$ cat src/rtl/aont_pkg.sv
// Shared sizing, FSM state encoding and packet layout for the AONT chaff inserter.
package aont_pkg;
   localparam int DEF_NOOFBLOCKS = 8;
   localparam int DEF_LSLEN      = 16;
   localparam int DEF_LSLENLOG   = 4;
   localparam int BLKLEN         = DEF_LSLEN * DEF_LSLENLOG;
   localparam int MSGLEN         = BLKLEN * DEF_NOOFBLOCKS;

   typedef enum logic [1:0] {IDLE, TAG, EMIT_A, EMIT_B} state_t;

   typedef struct packed {
      logic [$clog2(DEF_NOOFBLOCKS)-1:0] serial;
      logic [BLKLEN-1:0]                 data;
      logic [DEF_LSLENLOG-1:0]           tag;
   } pkt_t;
endpackage

$ cat src/rtl/lfsr16.sv
// Free-running 16-bit Fibonacci LFSR, x^16+x^14+x^13+x^11+1, shifting left.
module lfsr16 #(
   parameter logic [15:0] SEED = 16'hACE1
) (
   input  logic        clk,
   input  logic        rstn,
   output logic [15:0] state
);
   always_ff @(posedge clk or negedge rstn) begin
      if (!rstn) state <= SEED;
      else       state <= {state[14:0], state[15] ^ state[13] ^ state[12] ^ state[10]};
   end
endmodule

$ cat src/rtl/chaff_inserter.sv
// Splits a message into blocks, tags each block, and emits a wheat/chaff packet pair per block.
// Emit order within a pair is chosen by an LFSR bit; outputs hold while out_ready is low.
module chaff_inserter
   import aont_pkg::*;
#(
   parameter int          NOOFBLOCKS = DEF_NOOFBLOCKS,
   parameter int          LSLEN      = DEF_LSLEN,
   parameter int          LSLENLOG   = DEF_LSLENLOG,
   parameter logic [15:0] LFSR_SEED  = 16'hACE1
) (
   input  logic                                 clk,
   input  logic                                 rstn,
   input  logic                                 in_valid,
   output logic                                 in_ready,
   input  logic [LSLEN*LSLENLOG*NOOFBLOCKS-1:0] msg_in,
   input  logic [LSLENLOG-1:0]                  tag_key,
   output logic                                 out_valid,
   input  logic                                 out_ready,
   output logic [LSLEN*LSLENLOG-1:0]            out_data,
   output logic [$clog2(NOOFBLOCKS)-1:0]        out_serial,
   output logic [LSLENLOG-1:0]                  out_tag,
   output logic                                 msg_done
);
   localparam int BW = LSLEN * LSLENLOG;
   localparam int SW = $clog2(NOOFBLOCKS);
   localparam int NW = $clog2(LSLEN);
   localparam logic [SW-1:0] LAST_BLK = SW'(NOOFBLOCKS - 1);
   localparam logic [NW-1:0] LAST_NIB = NW'(LSLEN - 1);

   state_t                       state;
   logic [BW*NOOFBLOCKS-1:0]     msg_q;
   logic [LSLENLOG-1:0]          key_q;
   logic [LSLENLOG-1:0]          tag_acc;
   logic [SW-1:0]                blk_idx;
   logic [NW-1:0]                nib_cnt;
   logic [15:0]                  lfsr;
   pkt_t                         out_pkt;
   pkt_t                         alt_pkt;

   logic [BW-1:0]                blk;
   logic [LSLENLOG-1:0]          nib;
   logic [LSLENLOG-1:0]          tag_next;
   pkt_t                         wheat;
   pkt_t                         chaff;

   lfsr16 #(.SEED(LFSR_SEED)) u_lfsr (
      .clk   (clk),
      .rstn  (rstn),
      .state (lfsr)
   );

   always_comb begin
      blk      = msg_q[blk_idx*BW +: BW];
      nib      = blk[nib_cnt*LSLENLOG +: LSLENLOG];
      tag_next = (tag_acc + nib) ^ key_q;
      wheat    = '{serial: blk_idx, data: blk, tag: tag_next};
      chaff    = '{serial: blk_idx, data: blk ^ {(BW/16){lfsr}}, tag: tag_next ^ '1};
   end

   always_ff @(posedge clk or negedge rstn) begin
      if (!rstn) begin
         state     <= IDLE;
         msg_q     <= '0;
         key_q     <= '0;
         tag_acc   <= '0;
         blk_idx   <= '0;
         nib_cnt   <= '0;
         out_valid <= 1'b0;
         out_pkt   <= '0;
         alt_pkt   <= '0;
      end else begin
         case (state)
            IDLE: if (in_valid) begin
               msg_q   <= msg_in;
               key_q   <= tag_key;
               tag_acc <= tag_key;
               blk_idx <= '0;
               nib_cnt <= '0;
               state   <= TAG;
            end
            TAG: begin
               tag_acc <= tag_next;
               nib_cnt <= nib_cnt + 1'b1;
               // Last nibble: tag_next is the final tag and lfsr is the latched r.
               if (nib_cnt == LAST_NIB) begin
                  out_valid <= 1'b1;
                  out_pkt   <= lfsr[0] ? chaff : wheat;
                  alt_pkt   <= lfsr[0] ? wheat : chaff;
                  state     <= EMIT_A;
               end
            end
            EMIT_A: if (out_ready) begin
               out_pkt <= alt_pkt;
               state   <= EMIT_B;
            end
            EMIT_B: if (out_ready) begin
               out_valid <= 1'b0;
               out_pkt   <= '0;
               tag_acc   <= key_q;
               nib_cnt   <= '0;
               if (blk_idx == LAST_BLK) begin
                  state <= IDLE;
               end else begin
                  blk_idx <= blk_idx + 1'b1;
                  state   <= TAG;
               end
            end
            default: state <= IDLE;
         endcase
      end
   end

   assign in_ready   = (state == IDLE);
   assign msg_done   = (state == EMIT_B) && out_ready && (blk_idx == LAST_BLK);
   assign out_data   = out_pkt.data;
   assign out_serial = out_pkt.serial;
   assign out_tag    = out_pkt.tag;
endmodule
$ cat config.mk
export PLATFORM = ihp-sg13g2
export DESIGN_NAME = chaff_inserter
export DESIGN_NICKNAME = d
export VERILOG_FILES = /design/src/rtl/aont_pkg.sv /design/src/rtl/lfsr16.sv /design/src/rtl/chaff_inserter.sv
export SDC_FILE = /design/constraint.sdc
export NUM_CORES = 1
export LEC_CHECK = 0
export BUFFER_PORTS_ARGS = -buffer_cell sg13g2_buf_4
export CORE_UTILIZATION = 45
export CTS_CLUSTER_SIZE = 5
export DETAILED_ROUTE_END_ITERATION = 6
export PLACE_DENSITY = 0.67
export SLEW_MARGIN = 25
export SYNTH_ARGS = -nofsm -noshare
export SYNTH_HDL_FRONTEND = slang
export SYNTH_SLANG_ARGS = --single-unit
$ cat constraint.sdc
create_clock -name clk -period 3 [get_ports clk]
set_input_delay 0.6 -clock clk [delete_from_list [all_inputs] [get_ports clk]]
set_output_delay 0.6 -clock clk [all_outputs]
set_load 0.1 [all_outputs]
---- After elaboration in Yosys (flattened, before gate mapping) ----
Cells that the tools add are included.
storage, ports and cells
  flip-flop bits (word level) ............. 688
  bits of input ports ..................... 520
  output and inout bits ................... 74
cells by class
  $add $sub $neg .......................... 3
  equality and inequality tests ........... 10
  shift operators ......................... 2
  mux-type cells .......................... 25
  bitwise logic cells ..................... 6
  reduce and logical (&&, ||, !) cells .... 14
operators by type and width
  cell                                          number
  indexed part select 512 x 10 -> 64 bit        1
  two-way mux 71 bit                            3
  case mux 71 bit (3 select lines)              1
  two-way mux 68 bit                            2
  indexed part select 64 x 7 -> 4 bit           1
  bitwise XOR 64 bit                            1
  case mux 4 bit (3 select lines)               2
  two-way mux 4 bit                             4
  AND reduction 4 bit                           3
  inequality test 2 bit, second input constant  5
  two-way mux 3 bit                             3
  two-way mux 2 bit                             4
  case mux 2 bit (4 select lines)               1
  case mux 3 bit (2 select lines)               1
  AND reduction 3 bit                           2
  nonzero test 3 bit                            2
  adder 4 x 1 -> 4 bit, second input constant   1
  adder 4 bit                                   1
  equality test 2 bit, second input constant    2
  equality test 4 bit, second input constant    1
  NOT 4 bit                                     1
  AND reduction 2 bit                           2
  nonzero test 2 bit                            2
  bitwise XOR 4 bit                             1
  8 further kinds                               13

---- Logic depth before layout (Yosys ltp) ----
Gate-level depths: netlist (run 1).
  depth in word-level cells ............... 8
  depth in mapped cells ................... 14
  gate-level depth less buffers ........... 9

---- Modules after synthesis ----
Synthesis (run 1) repeated with hierarchy kept, for this count alone.
second synthesis, totals
  cells, all modules ...................... 2406
  area total of the unflattened synthesis .. 59835.5 um^2
by module, submodules not included
  module          times used  cells each  area an instance (um^2)  seq. area each (um^2)
  chaff_inserter  1           2375        58942.9                  32920.5
  lfsr16          1           31          892.7                    783.8

---- Worst setup path before layout (run 1) ----
No wires, ideal clock.
  path kind ............................... input to output
  start ................................... in out_ready
  end ..................................... out msg_done
  arrival time ............................ 1685 ps
  required time ........................... 2400 ps
  path slack .............................. 715 ps
  cell stages on the path ................. 5
  buffers on the path ..................... 2
  path through ............................ buf_1 and2_1 buf_1 nand2_1 nor2_1
on the way
  longest elaborated chain between the ends .. 2
RTL lines
  item                            RTL line               source
  start: declaration              chaff_inserter.sv:18   input logic out_ready,
  logical AND 1 bit (2 in a row)  chaff_inserter.sv:114  assign msg_done = (state == EMIT_B) && out_ready && (blk_idx == LAST_BLK);
  end: declaration                chaff_inserter.sv:22   output logic msg_done
Every way passes these cells.

---- Worst setup path after layout (run 1) ----
  start ................................... reg blk_idx[0]
  end ..................................... reg alt_pkt[3] (netlist bit)
on the way
  longest elaborated chain between the ends .. 6
RTL lines
  item                                        RTL line               source
  start: declaration                          chaff_inserter.sv:34   logic [SW-1:0] blk_idx;
  start signal: assignment                    chaff_inserter.sv:104  blk_idx <= blk_idx + 1'b1;
  indexed part select 512 x 10 -> 64 bit (*)  chaff_inserter.sv:53   blk = msg_q[blk_idx*BW +: BW];
  indexed part select 64 x 7 -> 4 bit (*)     chaff_inserter.sv:54   nib = blk[nib_cnt*LSLENLOG +: LSLENLOG];
  adder 4 bit (*)                             chaff_inserter.sv:55   tag_next = (tag_acc + nib) ^ key_q;
  bitwise XOR 4 bit (*)                       chaff_inserter.sv:55
  NOT 4 bit (no line)                         n/a
  two-way mux 68 bit (*)                      chaff_inserter.sv:88   alt_pkt <= lfsr[0] ? wheat : chaff;
  end signal: assignment                      chaff_inserter.sv:88
  end: declaration                            chaff_inserter.sv:38   pkt_t alt_pkt;
Mark *: on every way between the ends. The rest lies on a longest branch, timed or not.
A chain may end at the register's enable or synchronous reset.

==> impl_metrics.py, run 1 <==
metrics = {
    "sta": {
        "fin_skew_ns": 0.0195,
        "hold_viol": 0,
        "drv_fanout": 1,
        "rsz0062_at_grt": "false",
        "setup_viol": 0,
        "max_slew_margin": 0.740,
        "finalCritPeriodShare": 0.937,
        "tightest_slew_ns": 0.651,
        "fmax_mhz": 356,
        "holdWs_ns": 0.219,
        "period_minus_slack_ns": 2.81,
        "drv_slew": 0,
        "setup-tns-final_ns": 0,
    },
    "cts": {
        "cts_root_buf": "buf_16",
        "h-tree-depth": 5,
        "clockBufferDepth": 4,
        "postCtsHoldBufs": 0,
        "tritoncts": "done",
        "cts_buffers": 187,
        "clk_pin_slew_ns": 0.02,
        "cts.sinks": 688,
        "clk_latency_ns": 0.41,
        "cts_setup_buffers": 0,
        "post_cts_resized": 0,
    },
    "global_route": {
        "antenna_found_initial": 0,
        "gr-total-overflow": 0,
        "track_usage": 0.125,
        "grt_pass1_vias": 25100,
        "grt_pass1_wl_mm": 219,
        "grt_max_degree": 17,
    },
    "synth": {
        "synthFlopType": "dfrbpq_1",
        "synthDistinctLibCells": 30,
        "synth_top_cell_by_area": "dfrbpq_1",
        "syn_inst": 2356,
        "synth_common_cells": "dfrbpq_1 (688), mux2_1 (682), nand2_1 (140)",
        "syn_avg_cell_area_um2": 25.2,
        "synth.area.top_cells": "dfrbpq_1 (57%), mux2_1 (21%), mux4_1 (7.4%), xor2_1 (2.2%), o21ai_1 (1.7%)",
        "yosysMostFrequentCell": "dfrbpq_1",
        "synth_area_mm2": 0.0594,
        "synth_fp_nets": 2876,
        "yosysSeqAreaShare": 0.567,
        "synth-seq-cells": 688,
        "synth.top_cell.area_share": 0.567,
        "yosysWarnings": 1,
    },
    "die": {
        "fp.coreArea_mm2": 0.130,
        "dieArea_mm2": 0.159,
        "ioPinCount": 594,
        "rows": 95,
        "die_width_um": 398,
        "n_tap_cell": 0,
        "die_h_um": 398,
        "start_util": 0.456,
    },
    "power": {
        "fin_total_pwr_mw": 45.4,
        "switchingPower_mw": 11.5,
        "leakage_nw": 4060,
        "netSwitchingFraction": 0.253,
        "internal_power_mw": 33.9,
        "combPwrFrac": 0.265,
        "p_clk_frac": 0.289,
        "p_per_area_mw_per_mm2": 582,
        "seqPwrFrac": 0.446,
        "vdd_drop_max_mv": 10.0,
    },
    "drt": {
        "drt-metal2-wl_mm": 76.0,
        "vias": 22600,
        "viasPerCell": 6.76,
        "wl_mm": 156,
        "drc_errors": 0,
        "routedWlPerCell_um": 46.6,
        "first_pass_iters": 5,
        "route.metal3.wl_mm": 74.6,
        "wl_metal4_mm": 4.52,
        "drt_iter0_drc": 1449,
        "ant_nets": 0,
    },
    "placement": {
        "hpwl_mm": 128,
        "gp_congestion": 0.621,
        "numPortBuffers": 593,
    },
    "status": {
        "status": "finished with violations",
        "failed_checks": "fanout limit",
    },
    "finish": {
        "num-fill-cells": 6020,
        "insertedDiodeCount": 0,
        "nets": 3852,
        "final_core_util": 0.598,
        "area_growth_pct": 31.2,
        "final_layout_size_suffix_gt1_frac": 0.251,
    },
    "setup_path": {
        "start_kind": "flop",
        "worstPathArrival_ns": 3.09,
        "critPathMaxFanout": 8,
        "required_ns": 3.28,
        "critical_path_class": "flop to flop",
        "r2r_setup_slack_ns": 0.19,
        "endpoint_kind": "flop",
    },
    "job": {
        "max_cap_violations": 0,
    },
    "min_path": {
        "hold_path.class": "flop to flop",
    },
}
==> state kept, by name, indices dropped and copies added (netlist names) <==
name,count
msg_q,512
alt_pkt,71
out_data,64
u_lfsr.state,16
key_q,4
nib_cnt,4
out_tag,4
tag_acc,4
blk_idx,3
out_serial,3
state,2
out_valid,1
==> power by group through the flow <==
stage	logic, mW	registers, mW	clock network [mW]
after CTS	12.0	20.2	13.1
after detailed placement	11.9	20.3	0
after global placement	11.7	20.3	0
after floorplan	7.45	20.8	0
final	12.0	20.2	13.1
after global routing	12.8	20.5	13.5
==> final timing paths <==
path                                            from  cells after the start                   endpoint
max in group asynchronous                       rstn                      6      msg_q[30]$_DFFE_PN0P_
hold / removal             u_lfsr.state[3]$_DFF_PN0_                      0  u_lfsr.state[4]$_DFF_PN0_
min in group asynchronous                       rstn                      2     msg_q[322]$_DFFE_PN0P_
setup / recovery              blk_idx[0]$_DFFE_PN0P_                     10     alt_pkt[3]$_DFFE_PN0P_
hold reg to reg            u_lfsr.state[3]$_DFF_PN0_                      0  u_lfsr.state[4]$_DFF_PN0_
setup reg to reg              blk_idx[0]$_DFFE_PN0P_                     10     alt_pkt[3]$_DFFE_PN0P_
==> placed cells by master, fill, tap and decap left out, types with 2 or more instances in the layout <==
cell type and instances:
nand4_1 5, a21oi_1 44, nand2_1 140, nor2_1 64, xnor2_1 50, o21ai_1 114, xor2_1 91, a22oi_1 84
buf_1 340, and2_1 7, buf_2 29, and4_1 6, mux4_1 116, dfrbpq_1 688, buf_4 598, buf_8 10
a21o_1 7, mux2_1 682, nor3_1 5, and3_1 8, buf_16 197, nand2b_1 7, nor2b_1 2, nand3_1 12
inv_4 2, a221oi_1 9, inv_1 20
==> cell families (layout without fill, tap and decap cells) <==
group	Yosys count	count (layout)	synth area share
XOR/XNOR	141	141	0.0345
AO/OA/AOI/OAI	259	259	0.0434
buffers and inverters	212	1197	0.0373
multiplexers	799	799	0.283
AND/OR/NAND/NOR	257	257	0.0343
flip-flops	688	688	0.567
==> cell type report <==
cell class	instances	area, µm²	share of cell area
Sequential cell	688	33700	0.433
Multi-Input combinational cell	1456	23500	0.301
Timing Repair Buffer	977	11600	0.150
Clock buffer	197	8940	0.115
Inverter	22	131	0.00168
Clock inverter	1	7.26	0.0000932
==> metrics by stage <==
| stage | setup WS (ns) | instance area, µm² | instances |
|---|---|---|---|
| final | 0.189 | 77900 | 3341 |
| after global routing | 0.0547 | 77900 | 3341 |
| after CTS | 0.248 | 77900 | 3341 |
| after detailed placement | 0.262 | 69000 | 3143 |
| after global placement | 0.316 | 69000 | 3143 |
| after floorplan | 0.715 | 59400 | 2356 |
==> worst max-delay path, stage by stage, from the launching register on <==
cell and delay (ns):
dfrbpq_1 0.32, buf_1 0.27, buf_2 0.27, mux4_1 0.30
mux4_1 0.27, a221oi_1 0.26, nand3_1 0.33, and2_1 0.15
a221oi_1 0.25, a21o_1 0.18, nand3_1 0.08
==> layer usage <==
metal   share of wire  GRT usage  vias to the layer above
Metal2           0.49      0.278                    10900
Metal4          0.029    0.00601                       25
Metal1              -          -                    11200
Metal5         0.0035    0.00139                        -
Metal3           0.48      0.218                      481
Note: power is estimated with default switching activity, not from simulation.
==> run 2: changes to the inputs <==
--- a/config.mk
+++ b/config.mk
@@ -6,10 +6,10 @@
 export NUM_CORES = 1
 export LEC_CHECK = 0
 export BUFFER_PORTS_ARGS = -buffer_cell sg13g2_buf_4
-export CORE_UTILIZATION = 45
+export CORE_UTILIZATION = 55
 export CTS_CLUSTER_SIZE = 5
 export DETAILED_ROUTE_END_ITERATION = 6
-export PLACE_DENSITY = 0.67
+export PLACE_DENSITY = 0.79
 export SLEW_MARGIN = 25
 export SYNTH_ARGS = -nofsm -noshare
 export SYNTH_HDL_FRONTEND = slang
==> run 2 against run 1 <==
Effect of this change: the run still ends with fanout limit unresolved; setup slack got worse by 0.018 ns; non-clock buffer count shrank 1; flip-flop and latch count unchanged; die area decreased by 17%; worst hold slack lost 0.0038 ns; sequential power about the same; sequential share of layout area is essentially flat; final area about the same; fmax is 0.63% lower; via count increased by 4.3%; final cell count is essentially flat; largest power group unchanged.
==> impl_metrics.py, run 2 (synthesis gave the netlist of run 1 again) <==
metrics = {
    "drt": {
        "drt-metal2-wl_mm": 77.9,
        "wl_metal4_mm": 6.16,
        "route.metal3.wl_mm": 70.2,
        "first_pass_iters": 5,
        "ant_nets": 0,
        "vias": 23600,
        "drt_iter0_drc": 1575,
        "drc_errors": 0,
        "routedWlPerCell_um": 46.4,
        "viasPerCell": 7.06,
        "wl_mm": 155,
    },
    "die": {
        "ioPinCount": 594,
        "dieArea_mm2": 0.132,
        "rows": 86,
        "die_width_um": 364,
        "die_h_um": 364,
        "fp.coreArea_mm2": 0.107,
        "n_tap_cell": 0,
        "start_util": 0.557,
    },
    "cts": {
        "postCtsHoldBufs": 0,
        "clk_pin_slew_ns": 0.02,
        "cts_root_buf": "buf_16",
        "clk_latency_ns": 0.41,
        "h-tree-depth": 5,
        "clockBufferDepth": 4,
        "cts_buffers": 187,
        "cts.sinks": 688,
        "tritoncts": "done",
    },
    "sta": {
        "tightest_slew_ns": 0.682,
        "setup_slack_ns": 0.171,
        "max_slew_margin": 0.728,
        "hold_viol": 0,
        "fmax_mhz": 354,
        "rsz0062_at_grt": "false",
        "finalCritPeriodShare": 0.943,
        "fin_skew_ns": 0.0166,
        "drv_slew": 0,
        "setup_viol": 0,
        "drv_fanout": 1,
        "period_minus_slack_ns": 2.83,
        "setup-tns-final_ns": 0,
    },
    "finish": {
        "largest_register_ffs": 512,
        "instances_no_fill": 3340,
        "regArea_mm2": 0.0337,
        "num-fill-cells": 3895,
        "layout_common_cells": "dfrbpq_1 (687), mux2_1 (682), buf_4 (599)",
        "max_flop_register": "msg_q",
        "nets": 3851,
        "area_growth_pct": 31.1,
        "multi_input_area_mm2": 0.0235,
        "final_layout_size_suffix_gt1_frac": 0.253,
        "final_common_cell": "dfrbpq_1",
        "insertedDiodeCount": 0,
    },
    "setup_path": {
        "required_ns": 3.28,
        "worstPathArrival_ns": 3.11,
        "endpoint_kind": "flop",
        "slowest_delay_ns": 0.39,
        "start_kind": "flop",
        "reg2regPathDepth": 10,
        "cp_cell_sequence": "buf_2 > buf_2 > mux4_1 > mux4_1 > a221oi_1 > nand3_1 > and2_1 > a221oi_1 > a21o_1 > nand3_1",
        "slowest_stage": "dfrbpq_1",
        "critPathMaxFanout": 8,
        "critical_path_class": "flop to flop",
    },
    "global_route": {
        "grt_max_degree": 17,
        "gr-total-overflow": 0,
        "antenna_found_initial": 0,
        "grt_pass1_vias": 25000,
        "grt_pass1_wl_mm": 219,
        "track_usage": 0.149,
    },
    "min_path": {
        "hold_depth": 0,
        "hold_path.class": "flop to flop",
    },
    "placement": {
        "gp_congestion": 0.628,
        "hpwl_mm": 123,
        "numPortBuffers": 593,
        "dp_slack_ns": 0.213,
        "dp.cells": 3142,
    },
    "power": {
        "vdd_drop_max_mv": 14.0,
        "leakage_nw": 2650,
        "p_per_area_mw_per_mm2": 585,
        "fin_total_pwr_mw": 45.6,
    },
    "status": {
        "failed_checks": "fanout limit",
        "status": "finished with violations",
    },
    "job": {
        "max_cap_violations": 0,
    },
}
## run 2: cell types whose count changed in the layout (fill, tap and decap cells not counted), sizes merged
cell	previous run	this run
buf	1174	1173
## run 2: worst paths after layout
| kind | to | startpoint | slack, ns |
|---|---|---|---|
| setup / recovery | alt_pkt[3]$_DFFE_PN0P_ | blk_idx[0]$_DFFE_PN0P_ | 0.17 |
| hold / removal | u_lfsr.state[2]$_DFF_PN0_ | u_lfsr.state[1]$_DFF_PN0_ | 0.22 |
| setup reg to reg | alt_pkt[3]$_DFFE_PN0P_ | blk_idx[0]$_DFFE_PN0P_ | 0.17 |
| hold reg to reg | u_lfsr.state[2]$_DFF_PN0_ | u_lfsr.state[1]$_DFF_PN0_ | 0.22 |
| max in group asynchronous | msg_q[445]$_DFFE_PN0P_ | rstn | 1.57 |
| min in group asynchronous | msg_q[425]$_DFFE_PN0P_ | rstn | 0.61 |
## run 2: layout make-up
class | count | area share
timing repair buffer | 976 | 0.149
inverter | 22 | 0.00168
clock inverter | 1 | 0.0000932
sequential | 688 | 0.433
multi-input combinational | 1456 | 0.301
clock buffer | 197 | 0.115
## run 2: worst max-delay path: cells and delay by family, from the launching register on
kind	cells	cell delay (ns)
AO/OA/AOI/OAI	3	0.67
buffers and inverters	2	0.54
flip-flops	1	0.39
multiplexers	2	0.55
AND/OR/NAND/NOR	3	0.52
## run 2: per-stage QoR
step	util	hold slack, ns	area, µm²
3_3_place_gp	0.646	0.205	68900
5_1_grt	0.730	0.221	77900
6_report	0.730	0.215	77900
4_1_cts	0.730	0.213	77900
2_1_floorplan	-	0.201	59400
3_5_place_dp	0.646	0.210	68900
## run 2: repair_timing
action,in CTS,in global routing
setup buffers,0,0
resized for setup,0,1
endpoints found under the hold margin,0,0
endpoints found under the setup margin,0,1
## run 2: routing by layer
metal | part of all wire | track usage | vias to the layer above
Metal5 | 0.0036 | 0.00101 | -
Metal4 | 0.040 | 0.00716 | 32
Metal3 | 0.45 | 0.244 | 728
Metal2 | 0.50 | 0.355 | 11600
Metal1 | - | - | 11200
## run 2: report_power, final
group,switching (mW),internal (mW),total (mW)
sequential,1.98,18.4,20.4
clock,3.64,9.52,13.2
combinational,6.10,5.97,12.1
==> run 3: changes to the inputs <==
--- a/config.mk
+++ b/config.mk
@@ -9,7 +9,7 @@
 export CORE_UTILIZATION = 55
 export CTS_CLUSTER_SIZE = 5
 export DETAILED_ROUTE_END_ITERATION = 6
-export PLACE_DENSITY = 0.79
+export PLACE_DENSITY_LB_ADDON = 0.2
 export SLEW_MARGIN = 25
 export SYNTH_ARGS = -nofsm -noshare
 export SYNTH_HDL_FRONTEND = slang
==> run 3 against run 2 <==
Effect of this change: the run still ends with fanout limit unresolved; global-route usage shrank 0.18 points; count of clock-buffer cells in the layout is the same; die area is the same; core utilization shrank 0.21 points; register-to-register slack is essentially flat; critical endpoint unchanged; largest power group unchanged.
==> impl_metrics.py, run 3 (synthesis gave the netlist of run 1 again) <==
metrics = {
    "status": {
        "status": "finished with violations",
        "failed_checks": "fanout limit",
    },
    "sta": {
        "tightest_slew_ns": 0.621,
        "fin_skew_ns": 0.0200,
        "rsz0062_at_grt": "false",
        "drv_slew": 0,
        "finalCritPeriodShare": 0.947,
        "fmax_mhz": 352,
        "setup_viol": 0,
        "drv_fanout": 1,
        "hold_viol": 0,
        "max_slew_margin": 0.752,
        "setup-tns-final_ns": 0,
        "setup_slack_ns": 0.160,
        "period_minus_slack_ns": 2.84,
    },
    "finish": {
        "final_layout_size_suffix_gt1_frac": 0.252,
        "nets": 3824,
        "final_common_cell": "dfrbpq_1",
        "max_flop_register": "msg_q",
        "layout_common_cells": "dfrbpq_1 (688), mux2_1 (682), buf_4 (595)",
        "num-fill-cells": 3934,
        "area_growth_pct": 30.8,
        "largest_register_ffs": 512,
        "insertedDiodeCount": 0,
    },
    "cts": {
        "clockBufferDepth": 4,
        "cts_setup_buffers": 0,
        "clk_latency_ns": 0.41,
        "cts_root_buf": "buf_16",
        "tritoncts": "done",
        "postCtsHoldBufs": 0,
        "clk_pin_slew_ns": 0.02,
        "cts.sinks": 688,
        "post_cts_resized": 0,
        "h-tree-depth": 5,
        "cts_buffers": 187,
    },
    "job": {
        "max_cap_violations": 0,
    },
    "placement": {
        "dp_slack_ns": 0.300,
        "hpwl_mm": 122,
        "gp_congestion": 0.625,
        "numPortBuffers": 593,
    },
    "setup_path": {
        "required_ns": 3.28,
        "endpoint_kind": "flop",
        "start_kind": "flop",
        "slowest_delay_ns": 0.34,
        "cp_cell_sequence": "buf_2 > buf_2 > mux4_1 > mux4_1 > a221oi_1 > nand3_1 > and2_1 > a221oi_1 > a21o_1 > nand3_1",
        "slowest_stage": "dfrbpq_1",
        "critical_path_class": "flop to flop",
        "critPathMaxFanout": 8,
        "worstPathArrival_ns": 3.12,
    },
    "die": {
        "fp.coreArea_mm2": 0.107,
        "rows": 86,
        "start_util": 0.557,
        "die_width_um": 364,
        "die_h_um": 364,
        "ioPinCount": 594,
        "n_tap_cell": 0,
        "dieArea_mm2": 0.132,
    },
    "min_path": {
        "hold_path.class": "flop to flop",
    },
    "global_route": {
        "grt_pass1_wl_mm": 216,
        "grt_max_degree": 17,
        "track_usage": 0.148,
        "grt_pass1_vias": 24800,
        "gr-total-overflow": 0,
        "antenna_found_initial": 0,
    },
    "drt": {
        "ant_nets": 0,
        "first_pass_iters": 4,
        "wl_mm": 153,
        "viasPerCell": 6.98,
        "routedWlPerCell_um": 46.2,
        "drc_errors": 0,
        "drt_iter0_drc": 1517,
        "vias": 23100,
    },
    "power": {
        "vdd_drop_max_mv": 21.3,
        "leakage_nw": 2650,
        "p_per_area_mw_per_mm2": 585,
    },
}
[run 3: cell types whose count changed in the layout (fill, tap and decap cells not counted)]
cell | before | now
buf_4 | 599 | 595
buf_1 | 334 | 315
dfrbpq_1 | 687 | 688
buf_2 | 35 | 30
dfrbpq_2 | 1 | 0
buf_8 | 8 | 9
[run 3: path summary, 6_finish.rpt]
| check | start | slack (ns) | depth (start not counted) | to |
|---|---|---|---|---|
| worst max-delay path | blk_idx[0]$_DFFE_PN0P_ | 0.16 | 10 | alt_pkt[3]$_DFFE_PN0P_ |
| max in group asynchronous | rstn | 1.58 | 5 | msg_q[433]$_DFFE_PN0P_ |
| worst min-delay path | u_lfsr.state[2]$_DFF_PN0_ | 0.22 | 0 | u_lfsr.state[3]$_DFF_PN0_ |
| worst min register to register | u_lfsr.state[2]$_DFF_PN0_ | 0.22 | 0 | u_lfsr.state[3]$_DFF_PN0_ |
| worst max register to register | blk_idx[0]$_DFFE_PN0P_ | 0.16 | 10 | alt_pkt[3]$_DFFE_PN0P_ |
| min in group asynchronous | rstn | 0.53 | 2 | blk_idx[0]$_DFFE_PN0P_ |
[run 3: power by group]
group	switching [mW]	internal, mW	total (mW)
logic	6.09	5.96	12.0
registers	1.89	18.4	20.3
clock network	3.63	9.52	13.2
[run 3: area by class of cell]
type | instances | area, µm² | area share
clock buffers | 197 | 8940 | 0.115
multi-input cells | 1456 | 23500 | 0.302
inverters | 22 | 131 | 0.00168
repair buffers | 949 | 11400 | 0.147
clock inverters | 1 | 7.26 | 0.0000934
flip-flops and latches | 688 | 33700 | 0.434
[run 3: stage by stage]
step            util  area (µm²)  hold WS [ns]  std cells  total power [mW]
2_1_floorplan      -       59400         0.201       2356              28.3
3_3_place_gp   0.644       68700         0.205       3115              31.8
3_5_place_dp   0.644       68700         0.209       3115              32.1
4_1_cts        0.728       77700         0.209       3313              45.3
5_1_grt        0.728       77700         0.205       3313              46.8
6_report       0.728       77700         0.219       3313              45.5
[run 3: metal layers]
layer	share of wire	wire length, µm	GRT usage	vias to the layer above
Metal3	0.46	70100	0.243	681
Metal1	-	-	-	11200
Metal2	0.50	75900	0.345	11300
Metal5	0.0046	697	0.00220	-
Metal4	0.041	6310	0.00914	25
[run 3: critical path: cells and delay by family, from the launching register on]
| kind | cells | cell delay, ns |
|---|---|---|
| simple gates | 3 | 0.56 |
| flops | 1 | 0.34 |
| compound gates | 3 | 0.69 |
| buf+inv | 2 | 0.54 |
| mux | 2 | 0.57 |
